File: config.mk
export PLATFORM = ihp-sg13g2
export DESIGN_NAME = fifo_write_arbiter
export DESIGN_NICKNAME = d
export VERILOG_FILES = /design/src/rtl/fifo_write_arbiter_pkg.sv /design/src/rtl/fifo_write_arbiter_rr_pick.sv /design/src/rtl/fifo_write_arbiter.sv
export SDC_FILE = /design/constraint.sdc
export NUM_CORES = 1
export LEC_CHECK = 0
export ABC_AREA = 1
export BUFFER_PORTS_ARGS = -buffer_cell sg13g2_buf_4
export CORE_MARGIN = 18
export CORE_UTILIZATION = 50
export DETAILED_ROUTE_END_ITERATION = 10
export GPL_ROUTABILITY_DRIVEN = 0
export HOLD_SLACK_MARGIN = 0.08
export PLACE_DENSITY_LB_ADDON = 0.12
export SYNTH_ARGS = -nofsm -noshare
export SYNTH_HDL_FRONTEND = slang
export SYNTH_SLANG_ARGS = --single-unit
File: constraint.sdc
create_clock -name clk -period 2.4 [get_ports clk]
set_input_delay 0.48 -clock clk [delete_from_list [all_inputs] [get_ports clk]]
set_output_delay 0.48 -clock clk [all_outputs]
set_load 0.02 [all_outputs]
File: src/rtl/fifo_write_arbiter_pkg.sv
// fifo_write_arbiter_pkg: shared state encoding for the fifo write-port arbiter
package fifo_write_arbiter_pkg;
  typedef enum logic {IDLE, LOCKED} arb_state_t;
endpackage

File: src/rtl/fifo_write_arbiter_rr_pick.sv
// rr_arbiter_pick: combinational round-robin winner search starting just after last_grant
module rr_arbiter_pick #(
  parameter int NUM_REQ = 4
) (
  input  logic [NUM_REQ-1:0]         req,
  input  logic [$clog2(NUM_REQ)-1:0] last_grant,
  output logic                       any,
  output logic [$clog2(NUM_REQ)-1:0] winner
);
  localparam int IDX_WIDTH = $clog2(NUM_REQ);
  localparam logic [IDX_WIDTH:0] N_REQ = (IDX_WIDTH+1)'(NUM_REQ);
  logic [IDX_WIDTH:0] shift;
  logic [IDX_WIDTH:0] sum;
  logic [NUM_REQ-1:0] rotated;
  always_comb begin
    shift = {1'b0, last_grant} + (IDX_WIDTH+1)'(1);
    rotated = NUM_REQ'({req, req} >> shift);
    sum = '0;
    for (int i = NUM_REQ - 1; i >= 0; i--) sum = rotated[i] ? (IDX_WIDTH+1)'(i) : sum;
    sum = sum + shift;
    winner = sum >= N_REQ ? IDX_WIDTH'(sum - N_REQ) : IDX_WIDTH'(sum);
    any = |req;
  end
endmodule

File: src/rtl/fifo_write_arbiter.sv
// fifo_write_arbiter: round-robin, burst-locked sharing of one fifo write port with a registered output
module fifo_write_arbiter
  import fifo_write_arbiter_pkg::*;
#(
  parameter int NUM_REQ    = 4,
  parameter int DATA_WIDTH = 32,
  parameter int MAX_BURST  = 4
) (
  input  logic                          clk,
  input  logic                          reset_i,
  input  logic [NUM_REQ*DATA_WIDTH-1:0] req_data_i,
  input  logic [NUM_REQ-1:0]            req_valid_i,
  input  logic [NUM_REQ-1:0]            req_last_i,
  output logic [NUM_REQ-1:0]            req_ready_o,
  output logic [DATA_WIDTH-1:0]         data_o,
  output logic                          data_o_valid,
  input  logic                          data_o_ready,
  output logic [$clog2(NUM_REQ)-1:0]    grant_id_o,
  output logic                          grant_busy_o
);
  localparam int IDX_WIDTH = $clog2(NUM_REQ);
  localparam int CNT_WIDTH = $clog2(MAX_BURST);
  arb_state_t state;
  logic [IDX_WIDTH-1:0] grant;
  logic [IDX_WIDTH-1:0] pick;
  logic [CNT_WIDTH-1:0] burst_cnt;
  logic any, port_open, in_xfer, out_xfer;
  rr_arbiter_pick #(.NUM_REQ(NUM_REQ)) u_pick (
    .req        (req_valid_i),
    .last_grant (grant),
    .any        (any),
    .winner     (pick)
  );
  // grant doubles as last_grant: in IDLE it always holds the most recent grantee
  assign port_open    = (state == LOCKED) && (!data_o_valid || data_o_ready);
  assign req_ready_o  = port_open ? NUM_REQ'(1) << grant : '0;
  assign in_xfer      = port_open && req_valid_i[grant];
  assign out_xfer     = data_o_valid && data_o_ready;
  assign grant_id_o   = grant;
  assign grant_busy_o = (state == LOCKED);
  always_ff @(posedge clk) begin
    if (reset_i) begin
      state        <= IDLE;
      grant        <= IDX_WIDTH'(NUM_REQ - 1);
      burst_cnt    <= '0;
      data_o       <= '0;
      data_o_valid <= 1'b0;
    end else begin
      if (in_xfer) begin
        data_o       <= req_data_i[int'(grant)*DATA_WIDTH +: DATA_WIDTH];
        data_o_valid <= 1'b1;
      end else if (out_xfer) begin
        data_o_valid <= 1'b0;
      end
      if (state == IDLE) begin
        if (any) begin
          state     <= LOCKED;
          grant     <= pick;
          burst_cnt <= '0;
        end
      end else if (in_xfer) begin
        burst_cnt <= burst_cnt + CNT_WIDTH'(1);
        if (req_last_i[grant] || burst_cnt == CNT_WIDTH'(MAX_BURST - 1)) state <= IDLE;
      end
    end
  end
endmodule

==> results.py, run 1 <==
metrics = {
    "grt": {
        "gr-usage-all-layers_pct": 11.70,
        "antenna_found_initial": 0,
        "first_global_vias": 3102,
        "globalRouteOverflowTotal": 0,
        "wire_length_of_the_first_global_routing_pass_um": 22600,
        "grt_start_max_net_pins": 9,
    },
    "placed_design": {
        "port_buffers": 178,
        "detailed_place.area_mm2": 0.007466,
        "place_ws_ns": 0.6469,
        "hpwl_um": 13180,
        "post-place-cells": 530,
    },
    "cells_and_area": {
        "final_core_utilization_pct": 83.03,
        "regArea_mm2": 0.001862,
        "layout-drive-gt1-share_pct": 48.06,
        "design.final.nets": 680,
        "final-instance-count-excl-fill": 541,
        "antennaDiodeCount": 0,
        "multi_input_comb_area_mm2": 0.002404,
        "flow.area_growth_from_synthesis_pct": 60.16,
        "layout.filler_cells": 378,
        "fin_area_mm2": 0.007608,
    },
    "detailed_routing": {
        "detail_route.drc_violations": 0,
        "initialDrtViolationCount": 188,
        "wl_per_cell_um": 28.01,
        "finalWirelength_um": 15150,
        "detailedRoute.firstPassIterationCount": 4,
        "antenna_left": 0,
        "dr_total_vias": 3085,
        "avgViaCountPerCell": 5.702,
    },
    "setup_path": {
        "timing.critical_path.cells": "buf_1 > inv_2 > nor2_2 > nor2b_1 > buf_4",
        "timing.critical_path.to_type": "output pin",
        "critical_path.slowest_cell": "sg13g2_dfrbpq_1",
        "slowest_delay_ns": 0.24,
        "criticalPathCategory": "register to output pin",
        "cp_data_arrival_time_ns": 1.19,
        "worst_setup_path_start_kind": "register",
        "cp_data_required_time_ns": 1.92,
        "cp_max_fo": 7,
    },
    "clock_tree": {
        "post-cts-setup-buffer-count": 0,
        "clockBufferDepth": 2,
        "clock-sinks": 38,
        "cts.htree.levels": 3,
        "cts_root_buf": "sg13g2_buf_4",
        "tritoncts": "built",
        "clk_pin_slew_worst_paths_ns": 0.04,
        "cts_buffers": 9,
        "cts_hold_buf": 0,
        "insertion_delay_ns": 0.22,
        "cts_resized": 0,
    },
    "timing": {
        "layout_setup_ws_ns": 0.7337,
        "timing_limited_maximum_frequency_ghz": 0.6001,
        "slew_violations": 0,
        "final_min_period_over_clock_period_pct": 69.43,
        "endpoints_failing_setup": 0,
        "tns_ns": 0,
        "drv_fanout": 0,
        "min_period_ns": 1.666,
        "fin_skew_ns": 0.004371,
        "final-hold-violation-count": 0,
        "slew_headroom_pct": 89.82,
        "tightestPinTransition_ns": 0.2553,
        "unrepaired_setup_endpoints_after_global_routing": "no",
        "holdWs_ns": 0.3112,
    },
    "yosys": {
        "syn-instance-count": 303,
        "ys_types": 25,
        "synth_compound_gate_area_share_pct": 33.88,
        "synth_area_mm2": 0.004750,
        "post_synth_xor_area_fraction_pct": 0,
        "sequential_cell_area_fraction_in_the_yosys_report_pct": 39.21,
        "synth-warning-count": 1,
        "postSynthRegisterBits": 38,
        "synthesis.area_per_instance_um2": 15.68,
        "share_of_synthesized_cell_area_in_and_or_nand_and_nor_gates_pct": 16.70,
        "synth.area.mux_share_pct": 0,
        "combinational_family_with_the_most_area_after_synthesis": "compound AO/OA/AOI/OAI gates",
    },
    "die": {
        "core_region_area_mm2": 0.009163,
        "die_w_um": 133.5,
        "chipHeight_um": 133.5,
        "rows": 25,
        "overall_die_area_mm2": 0.01781,
        "n_tap_cell": 0,
        "num_io_pins": 179,
        "initial_cell_density_of_the_core_pct": 51.84,
    },
    "flow_run": {
        "count_of_maximum_capacitance_violations": 0,
    },
    "outcome": {
        "outcome": "finished clean",
    },
    "power": {
        "p_per_area_mw_per_mm2": 311.6,
        "max-vdd-ir-drop_mv": 4.158,
        "fin_total_pwr_mw": 2.371,
        "cellLeakagePower_nw": 168.7,
    },
    "worst_hold_path": {
        "hold_path.class": "register to register",
    },
}
-- flip-flops by register name, summed over array words and instances (netlist names) --
name          flops
data_o           32
grant_id_o        2
grant_busy_o      1
data_o_valid      1
burst_cnt         2
-- area by class of cell --
type | instances | share of cell area, %
Timing Repair Buffer | 215 | 37.51
Multi-Input combinational cell | 230 | 31.60
Sequential cell | 38 | 24.47
Tie cell | 38 | 3.625
Clock buffer | 9 | 1.717
Inverter | 9 | 0.9301
Clock inverter | 2 | 0.1431
-- routing by layer --
metal	wire, µm	global-route usage [%]	vias to the layer above
Metal5	0	0	-
Metal4	567	0	0
Metal3	6274	16.74	95
Metal2	8312	32.00	1411
Metal1	-	-	1579
-- kinds of logic (layout without fill, tap and decap cells) --
logic type / Yosys count / count (layout)
AOI/OAI and AO/OA: 140 / 140
DFF: 38 / 38
buffers and inverters: 34 / 235
other: 1 / 38
and+or+nand+nor: 90 / 90
-- placed cells by master, fill, tap and decap left out --
cell type	n
sg13g2_nor3_1	1
sg13g2_inv_2	2
sg13g2_a21oi_1	32
sg13g2_nand2_1	26
sg13g2_nand2_2	4
sg13g2_inv_1	7
sg13g2_nor2_1	17
sg13g2_tiehi	38
sg13g2_nand3_1	9
sg13g2_o21ai_1	2
sg13g2_buf_1	36
sg13g2_nor4_1	1
sg13g2_buf_2	1
sg13g2_inv_4	1
sg13g2_dfrbpq_1	38
sg13g2_a21oi_2	40
sg13g2_nand4_1	1
sg13g2_nor2_2	24
sg13g2_a221oi_1	1
sg13g2_a22oi_1	65
sg13g2_buf_4	187
sg13g2_nor2b_1	4
sg13g2_nand2b_1	3
sg13g2_inv_8	1
-- worst paths after layout --
| kind | start | end | slack [ns] | cells after the start |
|---|---|---|---|---|
| max | grant_id_o[1] | req_ready_o[2] | 0.73 | 5 |
| min | burst_cnt[0] | burst_cnt[0] | 0.31 | 1 |
| max reg2reg | grant_id_o[0] | data_o[24] | 0.74 | 12 |
| min reg2reg | burst_cnt[0] | burst_cnt[0] | 0.31 | 1 |
-- cells in the mapped netlist --
library cell     number  area [µm²]
sg13g2_buf_8          4       94.35
sg13g2_dfrbpq_1      38        1862
sg13g2_nand2b_1       3       27.22
sg13g2_nor4_1         1       10.89
sg13g2_buf_16         4       181.4
sg13g2_tiehi          1       7.258
sg13g2_a21oi_2       40       580.6
sg13g2_inv_1          5       27.22
sg13g2_a221oi_1       1       14.52
sg13g2_nand2_2        4       43.55
sg13g2_inv_4          1       10.89
sg13g2_nor3_1         1       9.072
sg13g2_nor2b_1        4       36.29
sg13g2_nand3_1        9       81.65
sg13g2_a22oi_1       65       705.2
sg13g2_buf_1         16       116.1
sg13g2_nor2_1        17       123.4
sg13g2_a21oi_1       32       290.3
sg13g2_buf_4          1       14.52
sg13g2_nand4_1        1       10.89
sg13g2_nand2_1       26       188.7
sg13g2_o21ai_1        2       18.14
sg13g2_inv_8          1       18.14
sg13g2_inv_2          2       14.52
sg13g2_nor2_2        24       261.3
-- critical path: cells and delay by family (launching register included) --
kind | cells | cell delay [ns]
flip-flops | 1 | 0.24
AND/OR/NAND/NOR | 2 | 0.31
buffers and inverters | 3 | 0.42
-- power by group --
part	switching [mW]	internal, mW	total [mW]
Sequential	0.0515	1.01	1.06
Clock	0.144	0.140	0.284
Combinational	0.597	0.432	1.03
(Power assumes the default switching activity.)
==> inputs of run 2 (changes only) <==
--- a/config.mk
+++ b/config.mk
@@ -8,7 +8,7 @@
 export ABC_AREA = 1
 export BUFFER_PORTS_ARGS = -buffer_cell sg13g2_buf_4
 export CORE_MARGIN = 18
-export CORE_UTILIZATION = 50
+export CORE_UTILIZATION = 46
 export DETAILED_ROUTE_END_ITERATION = 10
 export GPL_ROUTABILITY_DRIVEN = 0
 export HOLD_SLACK_MARGIN = 0.08
==> constraint.sdc (replaced) <==
create_clock -name clk -period 1.75 [get_ports clk]
set_input_delay 0.35 -clock clk [delete_from_list [all_inputs] [get_ports clk]]
set_output_delay 0.35 -clock clk [all_outputs]
set_load 0.02 [all_outputs]
==> run 2 against run 1 <==
Effect of this change:
- cell count increased by 0.18%
- critical path depth shrank 1
- count of clock-buffer cells in the layout stayed put
- non-clock buffer count grew 1
- first-iteration DRC count shrank 1.1%
- via count down 4.6%
- register-to-register slack worse by 0.44 ns
- combinational power is 33% higher
- power rose by 36%
- wire length fell by 7.7%
- final area increased by 0.26%
==> results.py, run 2 (synthesized netlist as in run 1, its figures left out) <==
metrics = {
    "grt": {
        "globalRouteOverflowTotal": 0,
        "grt_start_max_net_pins": 9,
        "antenna_found_initial": 0,
        "first_global_vias": 3053,
        "wire_length_of_the_first_global_routing_pass_um": 21300,
        "gr-usage-all-layers_pct": 9.924,
    },
    "cells_and_area": {
        "layout.filler_cells": 454,
        "design.final.nets": 681,
        "fin_area_mm2": 0.007628,
        "layout-drive-gt1-share_pct": 49.26,
        "mostFrequentLayoutCells": "187 x sg13g2_buf_4, 65 x sg13g2_a22oi_1, 40 x sg13g2_a21oi_2",
        "flip_flop_count_of_the_largest_register_after_layout": 32,
        "layout_commonest_cell": "sg13g2_buf_4",
        "top_register": "data_o",
        "antennaDiodeCount": 0,
        "flow.area_growth_from_synthesis_pct": 60.58,
    },
    "clock_tree": {
        "cts_root_buf": "sg13g2_buf_4",
        "post-cts-setup-buffer-count": 0,
        "tritoncts": "built",
        "clock-sinks": 38,
        "cts.htree.levels": 3,
        "cts_resized": 0,
        "clockBufferDepth": 2,
        "insertion_delay_ns": 0.22,
        "cts_buffers": 9,
        "cts_hold_buf": 0,
        "clk_pin_slew_worst_paths_ns": 0.04,
    },
    "placed_design": {
        "detailed_place.area_mm2": 0.007486,
        "hpwl_um": 12310,
        "port_buffers": 178,
    },
    "detailed_routing": {
        "dr_total_vias": 2942,
        "detail_route.drc_violations": 0,
        "detailroute.wirelength.metal3_um": 5472,
        "antenna_left": 0,
        "detailedRoute.firstPassIterationCount": 4,
        "finalWirelength_um": 13980,
        "avgViaCountPerCell": 5.428,
        "wl_per_cell_um": 25.80,
        "wl_metal4_um": 320,
        "metal2_length_um": 8190,
        "initialDrtViolationCount": 186,
    },
    "die": {
        "overall_die_area_mm2": 0.01894,
        "chipHeight_um": 137.6,
        "core_region_area_mm2": 0.009954,
        "initial_cell_density_of_the_core_pct": 47.72,
        "num_io_pins": 179,
        "n_tap_cell": 0,
        "die_w_um": 137.6,
        "rows": 26,
    },
    "setup_path": {
        "criticalPathCategory": "register to output pin",
        "cp_data_required_time_ns": 1.40,
        "cp_max_fo": 8,
        "r2r_slack_ns": 0.30,
        "worst_setup_path_start_kind": "register",
        "cp_data_arrival_time_ns": 1.13,
        "timing.critical_path.to_type": "output pin",
    },
    "timing": {
        "final-hold-violation-count": 0,
        "timing_limited_maximum_frequency_ghz": 0.6745,
        "min_period_ns": 1.483,
        "tns_ns": 0,
        "unrepaired_setup_endpoints_after_global_routing": "no",
        "endpoints_failing_setup": 0,
        "slew_headroom_pct": 88.53,
        "drv_fanout": 0,
        "fin_skew_ns": 0.007970,
        "final_min_period_over_clock_period_pct": 84.72,
        "tightestPinTransition_ns": 0.2877,
        "slew_violations": 0,
    },
    "outcome": {
        "outcome": "finished clean",
    },
    "power": {
        "cellLeakagePower_nw": 214.0,
        "max-vdd-ir-drop_mv": 5.985,
        "p_per_area_mw_per_mm2": 422.0,
    },
    "worst_hold_path": {
        "hold_path.class": "primary input to register",
    },
    "flow_run": {
        "count_of_maximum_capacitance_violations": 0,
    },
}
==> run 2: through the flow <==
step	std cells	total power, mW	hold slack [ns]	worst slack (ns)	utilization, %
floorplan	340	2.387	0.2646	0.5150	-
global placement	531	2.817	0.2760	0.3200	75.21
detailed placement	531	2.846	0.2934	0.2323	75.21
CTS	542	3.231	0.2815	0.2631	76.63
global route	542	3.409	0.2729	0.1389	76.63
finish	542	3.219	0.2930	0.2675	76.63
==> run 2: final timing paths <==
| kind | from | endpoint | cells past startpoint |
|---|---|---|---|
| worst max-delay path | grant_id_o[0] | req_ready_o[2] | 4 |
| worst min-delay path | reset_i | data_o_valid | 2 |
| worst max register to register | grant_id_o[0] | data_o[29] | 8 |
| worst min register to register | burst_cnt[1] | burst_cnt[1] | 2 |
==> run 2: layer usage <==
metal | vias to the layer above | GRT usage, % | part of all wire (%)
Metal2 | 1305 | 27.40 | 59
Metal4 | 0 | 0.2202 | 2.3
Metal1 | 1577 | - | -
Metal5 | - | 0 | 0
Metal3 | 60 | 13.88 | 39
==> run 2: report_power, final <==
group | switching, mW | internal [mW] | total (mW)
Combinational | 0.772 | 0.600 | 1.37
Sequential | 0.0811 | 1.38 | 1.46
Clock | 0.194 | 0.192 | 0.386
Total | 1.05 | 2.17 | 3.22
==> run 2: area by class of cell <==
class	instances	area, µm²	area share, %
clock inverters	2	10.89	0.1427
multi-input cells	230	2404	31.52
inverters	9	70.76	0.9277
clock buffers	9	130.6	1.713
flip-flops and latches	38	1862	24.41
tie cells	38	275.8	3.616
repair buffers	216	2874	37.68
==> run 2: critical path, stage by stage (launching register included) <==
cell and delay (ns):
sg13g2_dfrbpq_1 0.30, sg13g2_buf_1 0.14, sg13g2_nor2_2 0.19, sg13g2_nor2b_1 0.16
sg13g2_buf_4 0.12
==> inputs of run 3 (changes only) <==
==> constraint.sdc (replaced) <==
create_clock -name clk -period 1.4 [get_ports clk]
set_input_delay 0.28 -clock clk [delete_from_list [all_inputs] [get_ports clk]]
set_output_delay 0.28 -clock clk [all_outputs]
set_load 0.02 [all_outputs]
==> run 3 against run 2 <==
Effect of this change:
- register-to-register slack worse by 0.18 ns
- count of clock-buffer cells in the layout stayed put
- utilization is 2.7 points higher
- hold slack worse by 0.071 ns
- critical path type unchanged
==> results.py, run 3 (synthesized netlist as in run 1, its figures left out) <==
metrics = {
    "outcome": {
        "outcome": "finished clean",
    },
    "power": {
        "max-vdd-ir-drop_mv": 9.607,
        "sequentialPowerShare_pct": 43.1,
        "cellLeakagePower_nw": 201.4,
        "internal_power_mw": 2.834,
        "p_clk_share_pct": 11.7,
        "netSwitchingFraction_pct": 33.06,
        "power.switching_mw": 1.400,
        "p_per_area_mw_per_mm2": 536.3,
        "pwr-share-comb_pct": 45.2,
    },
    "cells_and_area": {
        "layout-drive-gt1-share_pct": 49.64,
        "fin_area_mm2": 0.007894,
        "layout_commonest_cell": "sg13g2_buf_4",
        "design.final.nets": 701,
        "antennaDiodeCount": 0,
        "flip_flop_count_of_the_largest_register_after_layout": 32,
        "mostFrequentLayoutCells": "192 x sg13g2_buf_4, 65 x sg13g2_a22oi_1, 40 x sg13g2_a21oi_2, 40 x sg13g2_buf_1, 38 x sg13g2_tiehi",
        "layout.filler_cells": 444,
        "flow.area_growth_from_synthesis_pct": 66.20,
        "top_register": "data_o",
    },
    "timing": {
        "final_min_period_over_clock_period_pct": 92.66,
        "tns_ns": 0,
        "min_period_ns": 1.297,
        "fin_skew_ns": 0.004999,
        "slew_violations": 0,
        "timing_limited_maximum_frequency_ghz": 0.7708,
        "drv_fanout": 0,
        "tightestPinTransition_ns": 0.2812,
        "unrepaired_setup_endpoints_after_global_routing": "no",
        "final-hold-violation-count": 0,
        "slew_headroom_pct": 88.79,
        "endpoints_failing_setup": 0,
    },
    "detailed_routing": {
        "dr_total_vias": 3164,
        "antenna_left": 0,
        "wl_metal4_um": 968,
        "detailroute.wirelength.metal3_um": 6088,
        "wl_per_cell_um": 27.70,
        "avgViaCountPerCell": 5.630,
        "initialDrtViolationCount": 208,
        "detail_route.drc_violations": 0,
        "metal2_length_um": 8511,
        "finalWirelength_um": 15570,
        "detailedRoute.firstPassIterationCount": 4,
    },
    "setup_path": {
        "timing.critical_path.cells": "inv_2 > nor2_2 > buf_4 > nor2b_1 > buf_4",
        "worst_setup_path_start_kind": "register",
        "cp_max_fo": 8,
        "ff2ff_path_depth": 12,
        "r2r_slack_ns": 0.12,
        "slowest_delay_ns": 0.25,
        "cp_top_family": "buffers and inverters",
        "timing.critical_path.to_type": "output pin",
        "critical_path.slowest_cell": "sg13g2_dfrbpq_2",
        "r2r-start": "grant_id_o[0]",
        "criticalPathCategory": "register to output pin",
        "critPathBufInv": 3,
        "crit_path_start": "grant_id_o[1]",
        "worst_path_most_repeated_cell": "sg13g2_buf_4",
        "cp_num_cells": 5,
        "cp_data_arrival_time_ns": 1.02,
        "cp_data_required_time_ns": 1.12,
    },
    "grt": {
        "first_global_vias": 3196,
        "antenna_found_initial": 0,
        "globalRouteOverflowTotal": 0,
        "wire_length_of_the_first_global_routing_pass_um": 22870,
        "gr-usage-all-layers_pct": 10.85,
        "grt_start_max_net_pins": 9,
    },
    "die": {
        "core_region_area_mm2": 0.009954,
        "n_tap_cell": 0,
        "initial_cell_density_of_the_core_pct": 47.72,
        "die_w_um": 137.6,
        "rows": 26,
        "chipHeight_um": 137.6,
        "overall_die_area_mm2": 0.01894,
        "num_io_pins": 179,
    },
    "placed_design": {
        "detailed_place.area_mm2": 0.007680,
        "port_buffers": 178,
        "hpwl_um": 13210,
    },
    "clock_tree": {
        "cts.htree.levels": 3,
        "cts_hold_buf": 0,
        "clock-sinks": 38,
        "cts_buffers": 9,
        "clk_pin_slew_worst_paths_ns": 0.05,
        "tritoncts": "built",
        "clockBufferDepth": 2,
        "insertion_delay_ns": 0.22,
        "cts_root_buf": "sg13g2_buf_4",
    },
    "worst_hold_path": {
        "hold_path.class": "primary input to register",
        "min-delay-start": "reset_i",
        "hold-path-cell-count": 2,
    },
    "flow_run": {
        "count_of_maximum_capacitance_violations": 0,
    },
}
-- run 3: changes by cell type in the layout (fill, tap and decap cells not counted) --
cell             change
sg13g2_buf_1        +10
sg13g2_buf_4         +5
sg13g2_buf_8         +5
sg13g2_dfrbpq_1      -2
sg13g2_dfrbpq_2      +2
-- run 3: timing repair --
item,in CTS,in global routing
pin swaps,2,0
setup buffers,3,4
endpoints found under the setup margin,3,11
hold endpoints to repair,0,0
resized for setup,1,3
-- run 3: power groups by stage --
stage          clock (mW)  sequential [mW]  combinational, mW
6_report            0.495             1.82               1.92
5_1_grt             0.550             1.84               2.08
4_1_cts             0.509             1.83               1.87
3_5_place_dp            0             1.85               1.85
3_3_place_gp            0             1.84               1.79
2_1_floorplan           0             1.91               1.07
-- run 3: per-layer routing --
layer / global-route usage [%] / part of all wire (%) / vias up
Metal2: 29.75 / 55 / 1409
Metal1: - / - / 1617
Metal3: 15.16 / 39 / 138
Metal4: 0.4648 / 6.2 / 0
Metal5: 0 / 0 / -
-- run 3: path summary, 6_finish.rpt --
check | to
max reg2reg | data_o[3]
min reg2reg | data_o[9]
min | data_o[16]
max | req_ready_o[2]
-- run 3: metrics by stage --
stage | util [%] | total power, mW | setup WS [ns] | hold slack [ns] | cells
detailed placement | 77.16 | 3.696 | 0.09118 | 0.2908 | 544
floorplan | - | 2.984 | 0.2350 | 0.2646 | 340
finish | 79.31 | 4.234 | 0.1027 | 0.2216 | 562
global placement | 77.16 | 3.633 | 0.1448 | 0.2746 | 544
global route | 79.31 | 4.467 | 0.006004 | 0.1968 | 562
CTS | 78.86 | 4.210 | 0.001438 | 0.2054 | 558
-- run 3: cell type report --
class	count	area [µm²]	share of cell area, %
clock buffers	9	130.6	1.655
clock inverters	2	10.89	0.1379
inverters	9	70.76	0.8963
multi-input cells	230	2404	30.45
flip-flops and latches	38	1865	23.63
tie cells	38	275.8	3.493
repair buffers	236	3137	39.74
